## src/rtl/mod_m_down_timer.sv

```systemverilog
// mod_m_down_timer: programmable down-counting timer with reload register,
// one-shot / periodic modes and a registered terminal-count pulse.
module mod_m_down_timer #(
  parameter int M = 10,
  parameter int N = 4
) (
  input  logic         clk,
  input  logic         reset,
  input  logic         en,
  input  logic         load,
  input  logic [N-1:0] load_value,
  input  logic         periodic,
  input  logic         start,
  input  logic         stop,
  output logic [N-1:0] count,
  output logic         tc,
  output logic         busy
);

  localparam logic [0:0] IDLE = 1'b0;
  localparam logic [0:0] RUN  = 1'b1;

  localparam logic [N:0]   MW   = (N+1)'(M);
  localparam logic [N-1:0] MAXV = N'(M - 1);

  logic [0:0]   state_q;
  logic [N-1:0] reload_q;
  logic [N-1:0] count_q;
  logic         tc_q;
  logic [N-1:0] lv_c;
  logic [N-1:0] eff;

  always_comb begin
    lv_c = load_value;
    if ({1'b0, load_value} >= MW)
      lv_c = MAXV;
  end

  // a load in the same cycle as start bypasses the reload register
  assign eff = load ? lv_c : reload_q;

  always_ff @(posedge clk) begin
    if (!reset) begin
      state_q  <= IDLE;
      reload_q <= MAXV;
      count_q  <= MAXV;
      tc_q     <= 1'b0;
    end else begin
      tc_q <= 1'b0;
      if (load)
        reload_q <= lv_c;
      if (stop) begin
        state_q <= IDLE;
      end else if (start) begin
        count_q <= eff;
        state_q <= RUN;
      end else if (state_q == RUN && en) begin
        if (count_q != '0) begin
          count_q <= count_q - 1'b1;
        end else begin
          tc_q <= 1'b1;
          if (periodic)
            count_q <= reload_q;
          else
            state_q <= IDLE;
        end
      end
    end
  end

  assign count = count_q;
  assign tc    = tc_q;
  assign busy  = (state_q == RUN);

endmodule

```

## config.mk

```make
export PLATFORM = asap7
export DESIGN_NAME = mod_m_down_timer
export DESIGN_NICKNAME = d
export VERILOG_FILES = /design/src/rtl/mod_m_down_timer.sv
export SDC_FILE = /design/constraint.sdc
export NUM_CORES = 1
export LEC_CHECK = 0
export ABC_AREA = 0
export ABC_CLOCK_PERIOD_IN_PS = 292
export BUFFER_PORTS_ARGS = -buffer_cell BUFx2_ASAP7_75t_R
export CAP_MARGIN = 20
export CORE_MARGIN = 2
export CORE_UTILIZATION = 50
export CORNER = BC
export CTS_BUF_LIST = BUFx8_ASAP7_75t_R
export CTS_CLUSTER_SIZE = 24
export DETAILED_ROUTE_END_ITERATION = 8
export GPL_TIMING_DRIVEN = 1
export PLACE_DENSITY = 0.76
export SKIP_CTS_REPAIR_TIMING = 1
export SYNTH_ARGS = -nofsm -noshare
export SYNTH_HDL_FRONTEND = slang
export SYNTH_SLANG_ARGS = --single-unit
```

## constraint.sdc

```tcl
# times in ps, capacitances in fF
create_clock -name clk -period 292 [get_ports clk]
set_clock_uncertainty 10 [all_clocks]
set_input_delay 29.2 -clock clk [delete_from_list [all_inputs] [get_ports clk]]
set_output_delay 29.2 -clock clk [all_outputs]
set_load 10 [all_outputs]
```

==> results of run 1 <==
==> where the power goes <==
part,leakage [nW],internal (W),switching [W]
Clock,0.609,0.0000616,0.0000217
Combinational,4.55,0.0000138,0.0000192
Sequential,1.52,0.0000554,0.00000394
Total,6.68,0.000131,0.0000448
==> cell usage after synthesis, drive strengths merged <==
library cell and n:
AND2 4, AND3 4, AND4 4, AND5 2, AO21 3, AO211 1
AO22 2, AO221 1, AO31 1, AOI21 1, AOI211 2, BUF 4
DFFHQN 10, INV 14, NAND2 6, NAND3 2, NOR2 4, OA21 2
OA211 3, OA22 2, OA31 1, OAI21 1, OR2 1, OR3 2
OR4 1
==> metal layers <==
| metal | vias up | global-route usage | wire length (um) | part of all wire |
|---|---|---|---|---|
| M7 | - | 0 | 0 | 0 |
| M3 | 46 | 0.0735 | 96 | 0.45 |
| M4 | 15 | 0.0230 | 25 | 0.12 |
| M6 | 0 | 0 | 0 | 0 |
| M5 | 0 | 0.0245 | 14 | 0.066 |
| M2 | 405 | 0.0765 | 77 | 0.36 |
| M1 | 305 | - | - | - |
==> per-stage QoR <==
stage	hold slack [ps]	setup WS, ps	total power, W
2_1_floorplan	18.7	118	0.0000874
5_1_grt	1.16	116	0.000179
3_5_place_dp	34.7	119	0.0000933
3_3_place_gp	35.0	120	0.0000932
4_1_cts	0.706	120	0.000175
6_report	0.580	119	0.000176
==> worst max-delay path by stage <==
stage                           from                     to  depth (start not counted)  slack (ps)
6_report       count[3]$_SDFFE_PN1P_               count[3]                          2         119
5_1_grt        count[3]$_SDFFE_PN1P_               count[3]                          2         116
4_1_cts        count[3]$_SDFFE_PN1P_               count[3]                          2         120
3_5_place_dp   count[3]$_SDFFE_PN1P_  count[0]$_SDFFE_PN1P_                          4         119
3_3_place_gp   count[3]$_SDFFE_PN1P_  count[0]$_SDFFE_PN1P_                          4         120
2_1_floorplan      busy$_SDFFE_PP0P_  count[3]$_SDFFE_PN1P_                          4         118
==> state kept, by name, indices dropped and copies added (netlist names) <==
signal / count
busy: 1
count: 4
reload_q: 4
tc: 1
==> worst max-delay path, cell delays in order, from the launching register on <==
cell and delay (ps):
DFFHQNx1 54, INVx1 16, BUFx2 29
==> cells by family after synthesis <==
kind of cell | share of synthesized area
buf+inv | 0.105
flops | 0.303
simple gates | 0.303
compound gates | 0.289
==> area by class of cell <==
class / instances / area, um2
clock buffer: 4 / 0.700
fill: 106 / 5.53
inverter: 14 / 0.612
multi-input combinational: 50 / 5.70
sequential: 10 / 2.92
tap: 30 / 0.875
timing repair buffer: 16 / 1.17
==> impl_metrics.ini, run 1 <==
[logic_synthesis]
syn_area_um2 = 9.62
syn_nets = 89
yosys.cell_types.count = 28
synthTopCellsByArea = DFFHQNx1 30%, INVx1 6.4%, NAND2x1 5.5%, AND2x2 3.6%, AND3x1 3.6%
ys_ff_latch = 10
synth-seq-area-share = 0.303
netlist_instances = 78
ys_warn_count = 1
yosysTopAreaCell = DFFHQNx1
synth.top_cell.area_share = 0.303
avgSynthCellArea_um2 = 0.123

[setup_path]
crit_fanout = 7
r2r_end = count[0]$_SDFFE_PN1P_
cp.arrival_ps = 134
worstSetupPathType = flip-flop to primary output
cp-start-kind = flip-flop
ff2ff_setup_slack_ps = 123
worst_setup_path_end_kind = primary output
reg2reg_from = count[3]$_SDFFE_PN1P_
ff2ff_path_depth = 4
cp.required_ps = 253

[worst_hold_path]
min_from = reset
min_to = reload_q[3]$_SDFF_PN1_
hold_path_depth = 2
hp-class = input pin to flip-flop

[global_routing]
grt_max_degree = 10
grt_pass1_wl_um = 341
track_usage = 0.0400
grt_pass1_vias = 726
gr-total-overflow = 0

[floorplanning]
die-area_um2 = 70.3
rows = 15
core_area_um2 = 17.5
die_width_um = 8.39
start_util = 0.550
io_pins = 17
fp.dieH_um = 8.39

[route]
viasPerCell = 6.22
drtPass1Iterations = 2
ant_nets = 0
drt_iter0_drc = 22
drt_wl_total_um = 213
dr_total_vias = 771
wl_per_cell_um = 1.72
drcViolationCount = 0

[timing]
min_period_over_period = 0.591
fin_tns_setup_ps = 0
worstMarginPinSlew_ps = 49.3
max_freq_ghz = 5.79
relSlewSlack = 0.846
hold_viol = 0
final_max_slew_viol_count = 0
rsz0062_at_grt = no
period_needed_ps = 173
setup_viol = 0

[finish]
final_common_cell = BUFx2
layout_common_cells = 16 x BUFx2, 14 x INVx1, 10 x DFFHQNx1
area_growth_pct = 24.4
stdcell_area_um2 = 12.0
finalNetCount = 106
postLayoutCoreUtil = 0.684
layout.cells.non_filler = 124
diodes = 0
layout-drive-gt1-share = 0.383

[placement]
dpl-instance-area_um2 = 11.3
io_buffers = 16
gp_congestion = 0.508
dpl.cell_count = 120
hpwlAfterDp_um = 158

[clock_tree]
h-tree-depth = 1
clk_pin_slew_ps = 9
numCtsBuffers = 3
root_buffer = BUFx8
clockBufferDepth = 2
clkSinkCount = 10
clk_latency_ps = 32
tritoncts = done

[power]
powerDensity_nw_per_um2 = 14700
ir_drop_mv = 4.60
p_leak_nw = 6.68

[run]
drv_cap = 0

[outcome]
outcome = completed
Note: power is estimated with default switching activity, not from simulation.
==> run 2: changes to the inputs <==
- ABC_CLOCK_PERIOD_IN_PS: 292 -> 158
- PLACE_DENSITY: 0.76 -> 0.78
- clock period: 292 -> 158 ps (I/O delays scaled with it)
==> impl_metrics.ini, run 2 (synthesized netlist as in run 1, its figures left out) <==
[finish]
layout_common_cells = 18 x BUFx2, 12 x INVx1, 10 x BUFx3
postLayoutCoreUtil = 0.746
layout-drive-gt1-share = 0.491
diodes = 0
final_common_cell = BUFx2
finalNetCount = 118
area_growth_pct = 35.6

[power]
ir_drop_mv = 11.3
p_leak_nw = 7.80
powerDensity_nw_per_um2 = 25600

[route]
wl_m4_um = 27
drtPass1Iterations = 3
ant_nets = 0
wl_per_cell_um = 1.61
route.m3.wl_um = 99
drt_wl_total_um = 219
drt_iter0_drc = 27
drcViolationCount = 0
wl_m2_um = 81
dr_total_vias = 804
viasPerCell = 5.91

[global_routing]
use_m4 = 0.0301
track_usage = 0.0409
gr-total-overflow = 0
top_usage_layer = M2
grt_max_degree = 10
use_m3 = 0.0775
grt_pass1_wl_um = 352
use_m2 = 0.0794
grt_pass1_vias = 800

[clock_tree]
numCtsBuffers = 3
clk_pin_slew_ps = 9
tritoncts = done
root_buffer = BUFx8
clk_latency_ps = 32
clkSinkCount = 10
clockBufferDepth = 2
h-tree-depth = 1

[timing]
max_freq_ghz = 6.44
final_max_slew_viol_count = 0
fin_tns_setup_ps = 0
hold_viol = 0
min_period_over_period = 0.983
period_needed_ps = 155
setup_viol = 0
worstMarginPinSlew_ps = 43.4
relSlewSlack = 0.864
rsz0062_at_grt = no

[setup_path]
cp-start-kind = flip-flop
cp.required_ps = 132
worst_setup_path_end_kind = primary output
cp.arrival_ps = 129
worstSetupPathType = flip-flop to primary output
crit_fanout = 4

[placement]
hpwlAfterDp_um = 172
gp_congestion = 0.511
io_buffers = 16

[floorplanning]
die_width_um = 8.39
rows = 15
die-area_um2 = 70.3
start_util = 0.550
fp.dieH_um = 8.39
core_area_um2 = 17.5
io_pins = 17

[run]
drv_cap = 0

[outcome]
outcome = completed

[worst_hold_path]
hp-class = input pin to flip-flop
[run 2: path summary, 6_finish.rpt]
check,startpoint,to,slack [ps],cells past startpoint
hold / removal,stop,busy$_SDFFE_PP0P_,2,3
hold reg to reg,reload_q[3]$_SDFF_PN1_,reload_q[3]$_SDFF_PN1_,40,2
setup reg to reg,count[0]$_SDFFE_PN1P_,count[3]$_SDFFE_PN1P_,4,4
setup / recovery,count[1]$_SDFFE_PN0P_,count[1],3,3
[run 2: per-layer routing]
metal  share of wire  vias to the layer above
M1                 -                      329
M2              0.37                      423
M3              0.45                       41
M4              0.12                       11
M5             0.055                        0
M6                 0                        0
M7                 0                        -
[run 2: critical path, stage by stage (launching register included)]
cell and delay (ps):
DFFHQNx2 46, BUFx3 20, INVx1 9, BUFx3 21
[run 2: metrics by stage]
step	instances	worst slack (ps)	hold WS (ps)	instance area, um2	power, W
final	136	2.72	1.78	13.0	0.000334
after global routing	136	0.239	2.18	13.0	0.000343
after CTS	131	-1.58	-13.7	12.6	0.000332
after detailed placement	127	1.14	20.6	11.9	0.000179
after global placement	127	2.47	20.7	11.9	0.000179
after floorplan	78	-3.02	5.26	9.68	0.000162
[run 2: final cells by class]
class	instances	area, um2
multi-input combinational	50	5.70
tap	30	0.875
inverter	14	0.642
sequential	10	2.95
timing repair buffer	28	2.19
clock buffer	4	0.700
fill	97	4.45
[run 2: where the power goes]
part / internal (W) / total [W] / leakage (nW) / switching [W]
logic: 0.0000330 / 0.0000733 / 5.61 / 0.0000402
clock network: 0.000114 / 0.000154 / 0.609 / 0.0000398
registers: 0.000103 / 0.000107 / 1.59 / 0.00000468
total: 0.000250 / 0.000334 / 7.80 / 0.0000847
